<file path="src/rtl/waveform_analyzer_if.sv">
// Sample-stream and measurement-result bundle for waveform_analyzer.
// Signals:
//   en_i, sample_i, sample_valid_i     : control and sample stream into the analyzer
//   period_o, high_cnt_o, max_o, min_o : latched per-period measurement
//   meas_valid_o, timeout_o            : one-cycle event pulses
// Modports: slave = analyzer side, master = source/consumer side.
interface waveform_analyzer_if #(
  parameter int unsigned DATA_WIDTH = 8,
  parameter int unsigned CNT_WIDTH  = 24
);
  logic                         en_i;
  logic signed [DATA_WIDTH-1:0] sample_i;
  logic                         sample_valid_i;
  logic [CNT_WIDTH-1:0]         period_o;
  logic [CNT_WIDTH-1:0]         high_cnt_o;
  logic signed [DATA_WIDTH-1:0] max_o;
  logic signed [DATA_WIDTH-1:0] min_o;
  logic                         meas_valid_o;
  logic                         timeout_o;

  modport slave (
    input  en_i, sample_i, sample_valid_i,
    output period_o, high_cnt_o, max_o, min_o, meas_valid_o, timeout_o
  );

  modport master (
    output en_i, sample_i, sample_valid_i,
    input  period_o, high_cnt_o, max_o, min_o, meas_valid_o, timeout_o
  );
endinterface

</file>
<file path="src/rtl/waveform_analyzer.sv">
// Measures one full period of a signed sample stream at a time: period length,
// high time, maximum and minimum. Edges come from a Schmitt trigger around zero.
// Ports:
//   clk  : clock
//   rst  : synchronous reset, active-high
//   bus  : waveform_analyzer_if.slave (enable, sample stream, measurement outputs)
module waveform_analyzer #(
  parameter int unsigned DATA_WIDTH = 8,
  parameter int unsigned CNT_WIDTH  = 24,
  parameter int          HYST       = 4
) (
  input  logic               clk,
  input  logic               rst,
  waveform_analyzer_if.slave bus
);

  localparam logic signed [DATA_WIDTH-1:0] HI_TH   = DATA_WIDTH'(HYST);
  localparam logic signed [DATA_WIDTH-1:0] LO_TH   = DATA_WIDTH'(-HYST);
  localparam logic [CNT_WIDTH-1:0]         CNT_MAX = '1;
  localparam logic [CNT_WIDTH-1:0]         CNT_ONE = CNT_WIDTH'(1);

  typedef enum logic [1:0] {ARM, WAIT_EDGE, MEASURE} state_t;

  state_t                       state, state_n;
  logic                         level, level_n;
  logic [CNT_WIDTH-1:0]         cnt, cnt_n, high, high_n;
  logic signed [DATA_WIDTH-1:0] run_max, run_max_n, run_min, run_min_n;
  logic [CNT_WIDTH-1:0]         out_period, out_period_n, out_high, out_high_n;
  logic signed [DATA_WIDTH-1:0] out_max, out_max_n, out_min, out_min_n;
  logic                         meas_pulse, meas_pulse_n, tmo_pulse, tmo_pulse_n;

  logic                         above, below, lvl_next, rise;
  logic signed [DATA_WIDTH-1:0] sample;

  assign sample   = bus.sample_i;
  assign above    = (sample >= HI_TH);
  assign below    = (sample <= LO_TH);
  assign lvl_next = above ? 1'b1 : (below ? 1'b0 : level);
  assign rise     = bus.sample_valid_i && !level && above;

  // State and datapath registers
  always_ff @(posedge clk) begin
    if (rst) begin
      state      <= ARM;
      level      <= 1'b0;
      cnt        <= '0;
      high       <= '0;
      run_max    <= '0;
      run_min    <= '0;
      out_period <= '0;
      out_high   <= '0;
      out_max    <= '0;
      out_min    <= '0;
      meas_pulse <= 1'b0;
      tmo_pulse  <= 1'b0;
    end else begin
      state      <= state_n;
      level      <= level_n;
      cnt        <= cnt_n;
      high       <= high_n;
      run_max    <= run_max_n;
      run_min    <= run_min_n;
      out_period <= out_period_n;
      out_high   <= out_high_n;
      out_max    <= out_max_n;
      out_min    <= out_min_n;
      meas_pulse <= meas_pulse_n;
      tmo_pulse  <= tmo_pulse_n;
    end
  end

  // Next-state and datapath update; only valid samples advance anything
  always_comb begin
    state_n      = state;
    level_n      = level;
    cnt_n        = cnt;
    high_n       = high;
    run_max_n    = run_max;
    run_min_n    = run_min;
    out_period_n = out_period;
    out_high_n   = out_high;
    out_max_n    = out_max;
    out_min_n    = out_min;
    meas_pulse_n = 1'b0;
    tmo_pulse_n  = 1'b0;

    if (!bus.en_i) begin
      state_n   = ARM;
      cnt_n     = '0;
      high_n    = '0;
      run_max_n = '0;
      run_min_n = '0;
    end else if (bus.sample_valid_i) begin
      level_n = lvl_next;
      unique case (state)
        ARM: begin
          // Arming on a low sample discards the partial first period
          if (below) state_n = WAIT_EDGE;
        end
        WAIT_EDGE, MEASURE: begin
          if (rise) begin
            if (state == MEASURE) begin
              out_period_n = cnt;
              out_high_n   = high;
              out_max_n    = run_max;
              out_min_n    = run_min;
              meas_pulse_n = 1'b1;
            end
            // Rise sample opens the next period
            state_n   = MEASURE;
            cnt_n     = CNT_ONE;
            high_n    = CNT_ONE;
            run_max_n = sample;
            run_min_n = sample;
          end else if (cnt == CNT_MAX) begin
            // Saturated without a rise: abandon rather than wrap
            tmo_pulse_n = 1'b1;
            state_n     = ARM;
            cnt_n       = '0;
            high_n      = '0;
            run_max_n   = '0;
            run_min_n   = '0;
          end else if (state == MEASURE) begin
            cnt_n  = cnt + CNT_ONE;
            high_n = high + CNT_WIDTH'(lvl_next);
            if (sample > run_max) run_max_n = sample;
            if (sample < run_min) run_min_n = sample;
          end
        end
        default: state_n = ARM;
      endcase
    end
  end

  assign bus.period_o     = out_period;
  assign bus.high_cnt_o   = out_high;
  assign bus.max_o        = out_max;
  assign bus.min_o        = out_min;
  assign bus.meas_valid_o = meas_pulse;
  assign bus.timeout_o    = tmo_pulse;

endmodule

</file>
<file path="src/flat_wrapper.sv">
// flat-port wrapper written by rule: the top's interface ports become plain ports
module waveform_analyzer_flat 
#(
  parameter int unsigned DATA_WIDTH = 8,
  parameter int unsigned CNT_WIDTH  = 24,
  parameter int          HYST       = 4
)
  (clk, rst, bus_en_i, bus_sample_i, bus_sample_valid_i, bus_period_o, bus_high_cnt_o, bus_max_o, bus_min_o, bus_meas_valid_o, bus_timeout_o);
  waveform_analyzer_if #(.DATA_WIDTH(DATA_WIDTH), .CNT_WIDTH(CNT_WIDTH)) bus_i ();
  input  logic clk;
  input  logic rst;
  input wire logic [$bits(bus_i.en_i)-1:0] bus_en_i;
  input wire logic [$bits(bus_i.sample_i)-1:0] bus_sample_i;
  input wire logic [$bits(bus_i.sample_valid_i)-1:0] bus_sample_valid_i;
  output wire logic [$bits(bus_i.period_o)-1:0] bus_period_o;
  output wire logic [$bits(bus_i.high_cnt_o)-1:0] bus_high_cnt_o;
  output wire logic [$bits(bus_i.max_o)-1:0] bus_max_o;
  output wire logic [$bits(bus_i.min_o)-1:0] bus_min_o;
  output wire logic [$bits(bus_i.meas_valid_o)-1:0] bus_meas_valid_o;
  output wire logic [$bits(bus_i.timeout_o)-1:0] bus_timeout_o;
  assign bus_i.en_i = bus_en_i;
  assign bus_i.sample_i = bus_sample_i;
  assign bus_i.sample_valid_i = bus_sample_valid_i;
  assign bus_period_o = bus_i.period_o;
  assign bus_high_cnt_o = bus_i.high_cnt_o;
  assign bus_max_o = bus_i.max_o;
  assign bus_min_o = bus_i.min_o;
  assign bus_meas_valid_o = bus_i.meas_valid_o;
  assign bus_timeout_o = bus_i.timeout_o;
  waveform_analyzer #(.DATA_WIDTH(DATA_WIDTH), .CNT_WIDTH(CNT_WIDTH), .HYST(HYST)) u_core (.clk(clk), .rst(rst), .bus(bus_i));
endmodule
</file>
<file path="config.mk">
export PLATFORM = ihp-sg13g2
export DESIGN_NAME = waveform_analyzer_flat
export DESIGN_NICKNAME = d
export VERILOG_FILES = /design/src/rtl/waveform_analyzer_if.sv /design/src/rtl/waveform_analyzer.sv /design/src/flat_wrapper.sv
export SDC_FILE = /design/constraint.sdc
export NUM_CORES = 1
export LEC_CHECK = 0
export BUFFER_PORTS_ARGS = -buffer_cell sg13g2_buf_2
export CAP_MARGIN = 20
export CORE_MARGIN = 22
export CORE_UTILIZATION = 27
export CTS_BUF_LIST = sg13g2_buf_16
export CTS_CLUSTER_DIAMETER = 40
export CTS_CLUSTER_SIZE = 4
export DETAILED_ROUTE_END_ITERATION = 8
export PLACE_DENSITY = 0.5
export SETUP_SLACK_MARGIN = 0.05
export SLEW_MARGIN = 0
export SYNTH_ARGS = -nofsm -noshare
export SYNTH_HDL_FRONTEND = slang
export SYNTH_SLANG_ARGS = --single-unit
</file>
<file path="constraint.sdc">
create_clock -name clk -period 3.1 [get_ports clk]
set_clock_uncertainty 0.15 [all_clocks]
set_input_delay 0.31 -clock clk [delete_from_list [all_inputs] [get_ports clk]]
set_output_delay 0.31 -clock clk [all_outputs]
set_load 0.05 [all_outputs]
</file>
== Word-level counts from Yosys, hierarchy flattened ==
Index checks and enable logic that the tools add are counted.
Operators by class
  add/sub/neg operators: 2
  multiply operators: 0
  div/mod/pow operators: 0
  $lt $le $gt $ge: 4
  eq/ne operators: 5
  shift operators: 0
  mux-type cells: 22
  bitwise logic cells: 4
  reductions and logical operators: 17
Operator list (number)
  $mux W24: 6
  $mux W8: 8
  $add A24 B1 Y24: 1
  $add A24 B1 Y24 const B: 1
  $eq A24 B24 Y1 const B: 1
  $reduce_or A5 Y1: 2
  $reduce_bool A3 Y1: 3
  $ge A8 B4 Y1 const B: 1
  $gt A8 B8 Y1: 1
  $le A8 B3 Y1 const B: 1
  $lt A8 B8 Y1: 1
  $reduce_and A4 Y1: 2
  $mux W2: 3
  $reduce_and A3 Y1: 2
  $reduce_and A5 Y1: 1
  $mux W1: 4
  $not A1 Y1: 4
  $pmux W2 S2: 1
  $reduce_or A2 Y1: 2
  $ne A3 B1 Y1 const B: 1
  $eq A2 B1 Y1 const B: 1
  $eq A2 B2 Y1 const B: 1
  $logic_and A1 B1 Y1: 2
  $logic_not A2 Y1: 1
  3 further kinds: 3
Storage, ports and cells
  bits in registers: 133
  bits in latches: 0
  bits in writable memories: 0
  ROM bits: 0
  bits of input ports: 12
  output and inout port bits: 66
  memories: 0

== Logic depth before layout (Yosys ltp) ==
Gate-level depths: netlist of the first run.
  word-level depth: 7
  mapped depth: 12
  mapped depth without buffers: 7

== Worst setup path after synthesis of the first run ==
OpenSTA, ideal clock, no wires.
  path type: input to register
  from: input bus_sample_i[2]
  to: register u_core.high[23]
  data arrival time: 1.416 ns
  data required time: 2.832 ns
  setup slack: 1.417 ns
  stages: 10
  path buffers: 3
  cells stage by stage: buf_2 > nand4_1 > o21ai_1 > nand3_1 > a21oi_2 > buf_8 > and4_1 > buf_2 > nand3_1 > mux2_1
Between the ends
  word-level cells in the longest chain between the ends: 7
  elaborated cells on any way between the ends: 11
Ends and longest elaborated chain
  start, declared: RTL line flat_wrapper.sv:13  | input wire logic [$bits(bus_i.sample_i)-1:0] bus_sample_i;
  $le A8 B3 Y1: RTL line waveform_analyzer.sv:37  | assign below = (sample <= LO_TH);
  $mux W1 (2 in a row): RTL line waveform_analyzer.sv:38  | assign lvl_next = above ? 1'b1 : (below ? 1'b0 : level);
  $add A24 B1 Y24: RTL line waveform_analyzer.sv:125  | high_n = high + CNT_WIDTH'(lvl_next);
  $mux W24: RTL line waveform_analyzer.sv:123  | end else if (state == MEASURE) begin
  $mux W24: RTL line waveform_analyzer.sv:115  | end else if (cnt == CNT_MAX) begin
  $mux W24: RTL line waveform_analyzer.sv:101  | if (rise) begin
  end signal, assigned: RTL line waveform_analyzer.sv:60  | high <= high_n;
  end, declared: RTL line waveform_analyzer.sv:26  | logic [CNT_WIDTH-1:0] cnt, cnt_n, high, high_n;
Parallel ways exist; a longest one is shown, timed or not. The select of a mux whose other input is x is not followed.
A chain may end at the register's enable or synchronous reset.

== Worst setup path after layout of the first run ==
  from: register u_core.cnt[12]
  to: register u_core.high[18]
Between the ends
  word-level cells in the longest chain between the ends: 3
  elaborated cells on any way between the ends: 5
Ends and longest elaborated chain
  start, declared: RTL line waveform_analyzer.sv:26
  start signal, assigned: RTL line waveform_analyzer.sv:59  | cnt <= cnt_n;
  $eq A24 B24 Y1 *: RTL line waveform_analyzer.sv:115
  $reduce_bool A3 Y1 (no line) / $mux W24 (equally long branches)
  $reduce_and A3 Y1 (no line) / $mux W24 (equally long branches)
Mark *: on every way between the ends. The rest lies on a longest branch, timed or not.

==> results.sh, run 1 <==
export IMPL_max_freq_mhz=463.8
export IMPL_worst_pin_slew_ps=428.1
export IMPL_finalCritPeriodShare_pct=69.55
export IMPL_crit_path_top_delay_cell="nand3_1"
export IMPL_synth_cells=768
export IMPL_row_count=56
export IMPL_vias=5660
export IMPL_rsz0062_at_grt="no"
export IMPL_core_sq_um=45110
export IMPL_worstPathMaxFanout=8
export IMPL_regToRegEndpoint="u_core.high[18]"
export IMPL_dpl_hpwl_um=19570
export IMPL_path_clk_slew_ps=20
export IMPL_r2r_start="u_core.cnt[12]"
export IMPL_worstHoldStart="bus_sample_i[7]"
export IMPL_die_area_sq_um=66360
export IMPL_pwr_share_clk_pct=55.9
export IMPL_wirelength_um=25210
export IMPL_dr_pass1_iters=4
export IMPL_syn_avg_cell_area_sq_um=16.04
export IMPL_cts_buffers=49
export IMPL_worstHoldPathType="in -> reg"
export IMPL_seqPwrFrac_pct=42.6
export IMPL_synth_seq_area_share_pct=52.89
export IMPL_combPwrFrac_pct=1.6
export IMPL_r2r_slack_ps=940
export IMPL_powerDensity_nw_per_um2=341.6
export IMPL_synth_area_sq_um=12320
export IMPL_cap_violations=0
export IMPL_crit_required_ps=3100
export IMPL_ys_ff_latch=133
export IMPL_nets=1032
export IMPL_grt_pass1_wl_um=39790
export IMPL_cp_arrival_ps=2160
export IMPL_fanout_violations=1
export IMPL_clk_latency_ps=290
export IMPL_synth_cell_types=32
export IMPL_worst_setup_path_start_kind="register"
export IMPL_cts_setup_buffers=0
export IMPL_cts_sinks=133
export IMPL_peakVddDrop_mv=4.711
export IMPL_p_int_mw=4.640
export IMPL_grt_ovfl_total=0
export IMPL_port_buffers=77
export IMPL_cts_max_level=5
export IMPL_hold_slack_ps=127.7
export IMPL_nWellTaps=0
export IMPL_relSlewSlack_pct=82.93
export IMPL_grt_pass1_vias=6008
export IMPL_drc=0
export IMPL_period_needed_ps=2156
export IMPL_multiInputGateArea_sq_um=5075
export IMPL_die_x_um=257.6
export IMPL_layout_common_cells="nand2_1, dfrbpq_1, tiehi, a21oi_1, buf_2"
export IMPL_syn2layout_area_growth_pct=30.22
export IMPL_postRouteAntennaNets=0
export IMPL_io_pins=78
export IMPL_initial_utilization_pct=27.31
export IMPL_status="complete, but fails checks"
export IMPL_ys_warnings_count=1
export IMPL_hold_depth=3
export IMPL_post_cts_resized=0
export IMPL_root_buffer="buf_16"
export IMPL_grt_max_degree=17
export IMPL_diodes=0
export IMPL_gp_congestion=0.4926
export IMPL_switching_share_pct=15.30
export IMPL_seqCellArea_sq_um=6516
export IMPL_p_sw_uw=838.2
export IMPL_die_y_um=257.6
export IMPL_vias_per_cell=5.533
export IMPL_ctsHoldBuffers=0
export IMPL_reg2reg_depth=9
export IMPL_cp_end_kind="register"
export IMPL_nFillCells=2949
export IMPL_final_common_cell="nand2_1"
export IMPL_cts_tree="done"
export IMPL_drtIter0Drc=120
export IMPL_violations="max-fanout violations"
export IMPL_whs_endpoint="u_core.run_max[7]"
export IMPL_track_usage_pct=5.229
export IMPL_drive_gt1_share_pct=13.29
export IMPL_instances_no_fill=1023
export IMPL_antenna_found_initial=0
export IMPL_synth_ff_type="dfrbpq_1"
export IMPL_finalMaxSlewViolations=0
export IMPL_p_leak_nw=1897
export IMPL_worstSetupPathType="reg -> reg"
export IMPL_dp_cells=969
export IMPL_routedWlPerCell_um=24.65
export IMPL_setup_viol_count_final=0
export IMPL_path_cells="and4_1 -> and4_1 -> nand3_1 -> a21oi_2 -> buf_1 -> nand4_1 -> buf_1 -> or3_1 -> a21oi_1"
export IMPL_hold_violations=0
export IMPL_finalSetupTns_ps=0
export IMPL_clockBufferDepth=3
export IMPL_slowest_delay_ps=280
==> sequential cells by signal, summed over array words and instances (netlist names) <==
register / count
u_core.bus.high_cnt_o: 24
u_core.bus.max_o: 8
u_core.bus.meas_valid_o: 1
u_core.bus.min_o: 8
u_core.bus.period_o: 24
u_core.bus.timeout_o: 1
u_core.cnt: 24
u_core.high: 24
u_core.level: 1
u_core.run_max: 8
u_core.run_min: 8
u_core.state: 2
==> metrics by stage <==
step | utilization, % | setup WS (ps) | power (mW) | cell area [sq um]
6_report | 35.56 | 943.9 | 5.480 | 16040
2_1_floorplan | - | 1417 | 2.410 | 13280
3_3_place_gp | 30.57 | 889.4 | 2.433 | 13790
5_1_grt | 35.56 | 752.5 | 5.616 | 16040
3_5_place_dp | 30.57 | 887.9 | 2.432 | 13790
4_1_cts | 35.56 | 942.4 | 5.518 | 16040
==> critical path, delay by kind of cell, from the launching register on <==
kind                   cells  cell delay [ps]
and+or+nand+nor            5             1040
AOI/OAI and AO/OA          2              240
buffers and inverters      2              360
DFF                        1              220
==> area by class of cell <==
| cell class | instances | area share, % |
|---|---|---|
| sequential | 133 | 40.61 |
| multi-input combinational | 548 | 31.63 |
| clock buffer | 49 | 13.85 |
| timing repair buffer | 137 | 7.102 |
| tie | 133 | 6.017 |
| inverter | 18 | 0.6107 |
| clock inverter | 5 | 0.1696 |
==> power groups by stage <==
stage          clock [mW]  combinational, mW  sequential (mW)
2_1_floorplan           0             0.0637             2.35
3_3_place_gp            0             0.0855             2.35
3_5_place_dp            0             0.0848             2.35
4_1_cts              3.10             0.0851             2.33
5_1_grt              3.19             0.0991             2.33
6_report             3.06             0.0856             2.33
==> logic make-up (layout without fill, tap and decap cells) <==
family	after synthesis	in the layout	share of synthesized area (%)
AO/OA/AOI/OAI	139	139	10.78
other	1	133	0.05891
AND/OR/NAND/NOR	376	376	26.49
buffers and inverters	86	209	5.862
XOR/XNOR	32	32	3.770
flip-flops	133	133	52.89
multiplexers	1	1	0.1473
==> per-layer routing <==
metal	wire length [um]	up-vias	part of all wire (%)	GRT usage (%)
Metal1	-	3090	-	-
Metal3	11830	58	47	8.896
Metal2	13070	2510	52	12.37
Metal4	304	2	1.2	0.006627
Metal5	13	-	0.052	0
==> worst max path at each step <==
stage | from | endpoint | slack (ps)
2_1_floorplan | bus_sample_i[2] | u_core.high[23] | 1420
3_3_place_gp | bus_sample_i[2] | u_core.bus.high_cnt_o[18] | 890
3_5_place_dp | bus_sample_i[2] | u_core.bus.high_cnt_o[18] | 890
4_1_cts | u_core.cnt[13] | u_core.high[18] | 940
5_1_grt | u_core.cnt[13] | u_core.high[18] | 750
6_report | u_core.cnt[12] | u_core.high[18] | 940
==> synth_stat cells (all sizes together) (18+ instances only) <==
| cell | number | area [sq um] |
|---|---|---|
| nand2b | 20 | 181.4 |
| and2 | 18 | 163.3 |
| xor2 | 21 | 304.8 |
| dfrbpq | 133 | 6516 |
| nor2 | 49 | 359.3 |
| o21ai | 30 | 272.2 |
| nand4 | 45 | 489.9 |
| buf | 68 | 624.2 |
| nand3 | 45 | 408.2 |
| a21oi | 101 | 948.9 |
| nand2 | 144 | 1045 |
| inv | 18 | 97.98 |
No activity file was read; power rests on OpenSTA's default activity.
==> run 2, diff against run 1 <==
--- a/config.mk
+++ b/config.mk
@@ -5,6 +5,7 @@
 export SDC_FILE = /design/constraint.sdc
 export NUM_CORES = 1
 export LEC_CHECK = 0
+export ABC_AREA = 1
 export BUFFER_PORTS_ARGS = -buffer_cell sg13g2_buf_2
 export CAP_MARGIN = 20
 export CORE_MARGIN = 22
@@ -13,7 +14,7 @@
 export CTS_CLUSTER_DIAMETER = 40
 export CTS_CLUSTER_SIZE = 4
 export DETAILED_ROUTE_END_ITERATION = 8
-export PLACE_DENSITY = 0.5
+export PLACE_DENSITY = 0.51
 export SETUP_SLACK_MARGIN = 0.05
 export SLEW_MARGIN = 0
 export SYNTH_ARGS = -nofsm -noshare
==> constraint.sdc (replaced) <==
create_clock -name clk -period 2.25 [get_ports clk]
set_clock_uncertainty 0.15 [all_clocks]
set_input_delay 0.225 -clock clk [delete_from_list [all_inputs] [get_ports clk]]
set_output_delay 0.225 -clock clk [all_outputs]
set_load 0.05 [all_outputs]
==> run 2 against run 1 <==
The flow still finishes with violations (max-fanout violations). Clock-buffer cell count is the same. Setup slack lost 860 ps. Global-route usage shrank 0.28 points. Register-to-register slack lost 770 ps. First-iteration DRC count grew 94%. Combinational power grew 26%. Critical endpoint is now u_core.high[16].
==> results.sh, run 2 <==
export IMPL_status="complete, but fails checks"
export IMPL_violations="max-fanout violations"
export IMPL_pwr_share_clk_pct=55.9
export IMPL_wirelength_um=22000
export IMPL_root_buffer="buf_16"
export IMPL_hold_violations=0
export IMPL_syn2layout_area_growth_pct=39.45
export IMPL_die_y_um=245.6
export IMPL_track_usage_pct=4.945
export IMPL_vias=5138
export IMPL_max_freq_mhz=462.3
export IMPL_port_buffers=77
export IMPL_dpl_hpwl_um=17230
export IMPL_seqCellArea_sq_um=6516
export IMPL_vias_per_cell=5.164
export IMPL_cp_common_cell="nand2_2"
export IMPL_cts_tree="done"
export IMPL_routedWlPerCell_um=22.11
export IMPL_r2r_slack_ps=170
export IMPL_p_leak_nw=1645
export IMPL_path_cells="dlygate4sd3_1 -> buf_2 -> inv_1 -> a21oi_2 -> nand2_2 -> nand2_2 -> nand3_1 -> nor2_2 -> nand3_1 -> buf_1 -> nor4_2 -> nand4_1 -> buf_2 -> buf_1 -> nor2_2 -> nand2_2 -> inv_1 -> nand2_1 -> nand2_1 -> a21oi_1"
export IMPL_cts_max_level=5
export IMPL_fanout_violations=1
export IMPL_drtIter0Drc=233
export IMPL_peakVddDrop_mv=10.76
export IMPL_cap_violations=0
export IMPL_die_area_sq_um=60290
export IMPL_ys_ff_latch=133
export IMPL_synth_area_leaders="dfrbpq_1, a21oi_1, o21ai_1"
export IMPL_synth_ff_type="dfrbpq_1"
export IMPL_finalMaxSlewViolations=0
export IMPL_post_route_util_pct=37.96
export IMPL_row_count=53
export IMPL_switching_share_pct=15.03
export IMPL_path_clk_slew_ps=20
export IMPL_r2r_start="u_core.cnt[1]"
export IMPL_antenna_found_initial=0
export IMPL_p_int_mw=6.392
export IMPL_synth_top_area_share_pct=59.41
export IMPL_seqPwrFrac_pct=42.7
export IMPL_cp_arrival_ps=2180
export IMPL_dr_pass1_iters=4
export IMPL_core_sq_um=40290
export IMPL_worstPathMaxFanout=3
export IMPL_ys_warnings_count=1
export IMPL_nFillCells=2576
export IMPL_synth_cells=683
export IMPL_layout_common_cells="dfrbpq_1, tiehi, inv_1, a21oi_1, o21ai_1"
export IMPL_io_pins=78
export IMPL_clk_latency_ps=290
export IMPL_rsz0062_at_grt="yes"
export IMPL_worst_pin_slew_ps=346.5
export IMPL_drive_gt1_share_pct=14.97
export IMPL_yosysMostFrequentCell="dfrbpq_1"
export IMPL_powerDensity_nw_per_um2=492.0
export IMPL_initial_utilization_pct=27.22
export IMPL_dpl_worst_slack_ps=67.14
export IMPL_syn_avg_cell_area_sq_um=16.06
export IMPL_multiInputGateArea_sq_um=3651
export IMPL_postRouteAntennaNets=0
export IMPL_crit_required_ps=2260
export IMPL_die_x_um=245.6
export IMPL_worstHoldStart="bus_sample_i[5]"
export IMPL_diodes=0
export IMPL_cp_end_kind="register"
export IMPL_cp_top_family="simple AND/OR/NAND/NOR gates"
export IMPL_worstHoldPathType="in -> reg"
export IMPL_gp_congestion=0.4961
export IMPL_synth_seq_area_share_pct=59.41
export IMPL_crit_path_top_delay_cell="dlygate4sd3_1"
export IMPL_grt_pass1_vias=5406
export IMPL_grt_pass1_wl_um=34550
export IMPL_nWellTaps=0
export IMPL_worst_setup_path_start_kind="input pin"
export IMPL_cts_sinks=133
export IMPL_cts_buffers=49
export IMPL_grt_max_degree=17
export IMPL_path_buf_inv=7
export IMPL_nets=1004
export IMPL_setup_slack_ps=86.80
export IMPL_netlist_top_cells_count="dfrbpq_1, inv_1, a21oi_1, o21ai_1, nor2_1"
export IMPL_relSlewSlack_pct=86.18
export IMPL_period_needed_ps=2163
export IMPL_slowest_delay_ps=340
export IMPL_drc=0
export IMPL_synth_area_sq_um=10970
export IMPL_setup_viol_count_final=0
export IMPL_grt_ovfl_total=0
export IMPL_worstSetupPathType="in -> reg"
export IMPL_synth_cell_types=26
export IMPL_startpoint="bus_sample_i[0]"
export IMPL_clockBufferDepth=3
export IMPL_p_sw_mw=1.131
export IMPL_yosys_area_top_type="dfrbpq_1"
export IMPL_combPwrFrac_pct=1.4
export IMPL_finalCritPeriodShare_pct=96.14
## run 2: changes by cell type in the layout (fill, tap and decap cells not counted), sizes merged, moves of 21 or more
cell   change
o21ai     +69
xor2      -21
nor3      +28
buf       +22
nand2     -90
inv       +90
nand3     -34
nand4     -39
## run 2: cell type report
type	instances	share of cell area, %
Tie cell	133	6.311
Inverter	108	3.855
Timing Repair Buffer	160	8.660
Multi-Input combinational cell	407	23.87
Clock inverter	5	0.1779
Clock buffer	49	14.53
Sequential cell	133	42.60
## run 2: cells by family after synthesis
group | Yosys count | share of synthesized area, %
AO/OA/AOI/OAI | 220 | 18.67
AND/OR/NAND/NOR | 186 | 14.06
buffers and inverters | 142 | 7.660
flip-flops | 133 | 59.41
XOR/XNOR | 1 | 0.1323
other | 1 | 0.06617
## run 2: metal layers
metal	vias to the layer above	track usage [%]	wire length, um
Metal1	2874	-	-
Metal2	2210	11.70	11370
Metal4	0	0	321
Metal3	54	8.412	10310
Metal5	-	0	0
## run 2: timing repair
action | CTS | global route
setup endpoints to repair | 0 | 13
gates resized for setup | 0 | 9
hold buffers | 1 | 0
hold endpoints to repair | 1 | 0
setup buffers | 0 | 4
## run 2: through the flow
step	hold slack [ps]	setup TNS [ps]	cells	area, sq um	power [mW]
2_1_floorplan	116.6	0	815	11930	3.305
3_3_place_gp	145.5	0	936	12950	3.341
3_5_place_dp	143.3	0	936	12950	3.340
4_1_cts	0.1847	0	991	15220	7.573
5_1_grt	6.602	-31.69	995	15300	7.717
6_report	20.88	0	995	15300	7.525
## run 2: final timing paths
| check | cells after the start | to |
|---|---|---|
| worst max-delay path | 20 | u_core.high[16] |
| worst min-delay path | 3 | u_core.run_max[5] |
| worst max register to register | 17 | u_core.high[16] |
| worst min register to register | 2 | u_core.high[8] |
## run 2: power groups by stage
stage,sequential [mW],clock [mW],combinational [mW]
5_1_grt,3.21,4.38,0.126
6_report,3.21,4.20,0.108
2_1_floorplan,3.24,0,0.0688
3_5_place_dp,3.24,0,0.105
3_3_place_gp,3.24,0,0.106
4_1_cts,3.21,4.25,0.107
## run 2: tightest hold or removal path, delay by kind of cell
family	cells	cell delay [ps]
AND/OR/NAND/NOR	1	60
buffers and inverters	1	70
AO/OA/AOI/OAI	1	60
==> run 3, diff against run 2 <==
--- a/config.mk
+++ b/config.mk
@@ -5,7 +5,6 @@
 export SDC_FILE = /design/constraint.sdc
 export NUM_CORES = 1
 export LEC_CHECK = 0
-export ABC_AREA = 1
 export BUFFER_PORTS_ARGS = -buffer_cell sg13g2_buf_2
 export CAP_MARGIN = 20
 export CORE_MARGIN = 22
@@ -14,7 +13,6 @@
 export CTS_CLUSTER_DIAMETER = 40
 export CTS_CLUSTER_SIZE = 4
 export DETAILED_ROUTE_END_ITERATION = 8
-export PLACE_DENSITY = 0.51
 export SETUP_SLACK_MARGIN = 0.05
 export SLEW_MARGIN = 0
 export SYNTH_ARGS = -nofsm -noshare
==> constraint.sdc (replaced) <==
create_clock -name clk -period 2.25 [get_ports clk]
set_clock_uncertainty 0.15 [all_clocks]
set_input_delay 0.225 -clock clk [delete_from_list [all_inputs] [get_ports clk]]
set_output_delay 0.225 -clock clk [all_outputs]
set_load 0.02 [all_outputs]
==> run 3 against run 2 <==
The run still ends with max-fanout violations unresolved. Clock-buffer cell count stayed put. Critical path depth is 12 lower. Sequential power hardly changed. Combinational power is 10% higher. Cell area is 5.6% higher. First-iteration DRC count is 15% lower. Utilization is 2.2 points lower. Die area is 10% higher. Routed wire length is 14% higher. Non-clock buffer count is 18 lower. Critical endpoint is now u_core.cnt[22]. Largest cell class unchanged. Highest routed layer unchanged.
==> results.sh, run 3 (same netlist as run 1, synthesis figures left out) <==
export IMPL_status="complete, but fails checks"
export IMPL_violations="max-fanout violations"
export IMPL_die_x_um=257.6
export IMPL_die_area_sq_um=66360
export IMPL_postRouteAntennaNets=0
export IMPL_vias=5642
export IMPL_multiInputGateArea_sq_um=5075
export IMPL_drc=0
export IMPL_finalSetupTns_ps=0
export IMPL_fin_area_sq_um=16150
export IMPL_clockBufferDepth=3
export IMPL_cts_tree="done"
export IMPL_final_common_cell="nand2_1"
export IMPL_die_y_um=257.6
export IMPL_worstPathMaxFanout=7
export IMPL_powerDensity_nw_per_um2=466.8
export IMPL_p_leak_nw=1904
export IMPL_switching_share_pct=15.14
export IMPL_layout_common_cells="nand2_1, dfrbpq_1, tiehi, a21oi_1, buf_2"
export IMPL_syn2layout_area_growth_pct=31.06
export IMPL_nFillCells=2875
export IMPL_hold_violations=0
export IMPL_relSlewSlack_pct=84.63
export IMPL_cts_sinks=133
export IMPL_worstSetupPathType="reg -> reg"
export IMPL_nets=1037
export IMPL_placedInstanceArea_sq_um=13880
export IMPL_cts_buffers=49
export IMPL_vias_per_cell=5.488
export IMPL_io_pins=78
export IMPL_initial_utilization_pct=27.31
export IMPL_crit_path_top_delay_cell="nand3_1"
export IMPL_peakVddDrop_mv=9.264
export IMPL_dr_pass1_iters=4
export IMPL_nWellTaps=0
export IMPL_combPwrFrac_pct=1.6
export IMPL_p_int_mw=6.394
export IMPL_track_usage_pct=5.180
export IMPL_cts_max_level=5
export IMPL_worst_setup_path_start_kind="register"
export IMPL_post_cts_resized=0
export IMPL_slowest_delay_ps=260
export IMPL_pwr_share_clk_pct=55.8
export IMPL_drtIter0Drc=198
export IMPL_diodes=0
export IMPL_worst_pin_slew_ps=385.4
export IMPL_path_cells="and4_1 -> and4_1 -> nand3_1 -> a21oi_2 -> buf_1 -> nand3_1 -> or3_1 -> a21oi_1"
export IMPL_cap_violations=0
export IMPL_dpl_hpwl_um=19610
export IMPL_p_sw_mw=1.141
export IMPL_crit_required_ps=2250
export IMPL_worstHoldPathType="in -> reg"
export IMPL_fanout_violations=1
export IMPL_grt_pass1_wl_um=39240
export IMPL_finalMaxSlewViolations=0
export IMPL_seqPwrFrac_pct=42.6
export IMPL_routedWlPerCell_um=24.43
export IMPL_cp_arrival_ps=1950
export IMPL_setup_viol_count_final=0
export IMPL_root_buffer="buf_16"
export IMPL_grt_pass1_vias=5907
export IMPL_wirelength_um=25110
export IMPL_grt_ovfl_total=0
export IMPL_core_sq_um=45110
export IMPL_clk_latency_ps=290
export IMPL_port_buffers=77
export IMPL_path_clk_slew_ps=20
export IMPL_finalCritPeriodShare_pct=86.51
export IMPL_antenna_found_initial=0
export IMPL_period_needed_ps=1946
export IMPL_rsz0062_at_grt="no"
export IMPL_drive_gt1_share_pct=13.72
export IMPL_post_route_util_pct=35.79
export IMPL_seqCellArea_sq_um=6516
export IMPL_gp_congestion=0.5029
export IMPL_cp_end_kind="register"
export IMPL_max_freq_mhz=513.8
export IMPL_grt_max_degree=17
export IMPL_row_count=56
run 3: cell count changes in the layout (fill, tap and decap cells not counted), moves of 11 or more:
cell      before  now
and2_1         3   18
buf_1         77   56
inv_1        112   23
nand2_1       48  144
nand2b_1       2   20
nand3_1       11   45
nand4_1        6   45
nor2_1        59   48
nor3_1        33    8
o21ai_1       99   30
xor2_1         0   21
run 3: worst paths after layout:
check / startpoint / end / slack, ps / cells past startpoint
worst max-delay path: u_core.cnt[12] / u_core.cnt[22] / 300 / 8
worst min-delay path: bus_sample_i[7] / u_core.run_max[7] / 30 / 3
worst max register to register: u_core.cnt[12] / u_core.cnt[22] / 300 / 8
worst min register to register: u_core.bus.max_o[7] / u_core.bus.max_o[7] / 140 / 2
run 3: through the flow:
stage	total power, mW	setup WS, ps	instances	hold slack (ps)
global placement	3.347	363.6	973	136.4
detailed placement	3.348	318.6	973	141.4
finish	7.537	303.5	1028	32.20
global route	7.716	96.81	1028	18.78
CTS	7.574	304.2	1028	12.19
floorplan	3.321	593.0	900	130.6
run 3: area by class of cell:
cell class,count,area share [%]
sequential,133,40.35
multi-input combinational,548,31.43
clock buffer,49,13.77
timing repair buffer,142,7.697
tie,133,5.978
inverter,18,0.6068
clock inverter,5,0.1686
run 3: power groups by stage:
stage / Clock (mW) / Combinational, mW / Sequential (mW)
6_report: 4.21 / 0.119 / 3.21
2_1_floorplan: 0 / 0.0877 / 3.23
3_3_place_gp: 0 / 0.113 / 3.23
5_1_grt: 4.37 / 0.135 / 3.21
4_1_cts: 4.25 / 0.116 / 3.21
3_5_place_dp: 0 / 0.114 / 3.23
run 3: per-layer routing:
metal   vias up  track usage (%)  routed length, um
Metal5        -                0                  0
Metal3       72            8.545              11330
Metal1     3113                -                  -
Metal2     2457            12.60              13350
Metal4        0                0                433
run 3: timing repair:
item | in CTS | in global routing
setup buffers | 0 | 0
hold buffers | 1 | 0
setup endpoints to repair | 0 | 0
endpoints found under the hold margin | 2 | 0
run 3: worst max-delay path: cells and delay by family (launching register included):
family	cells	cell delay [ps]
buf+inv	1	190
compound gates	2	270
simple gates	5	990
flops	1	220
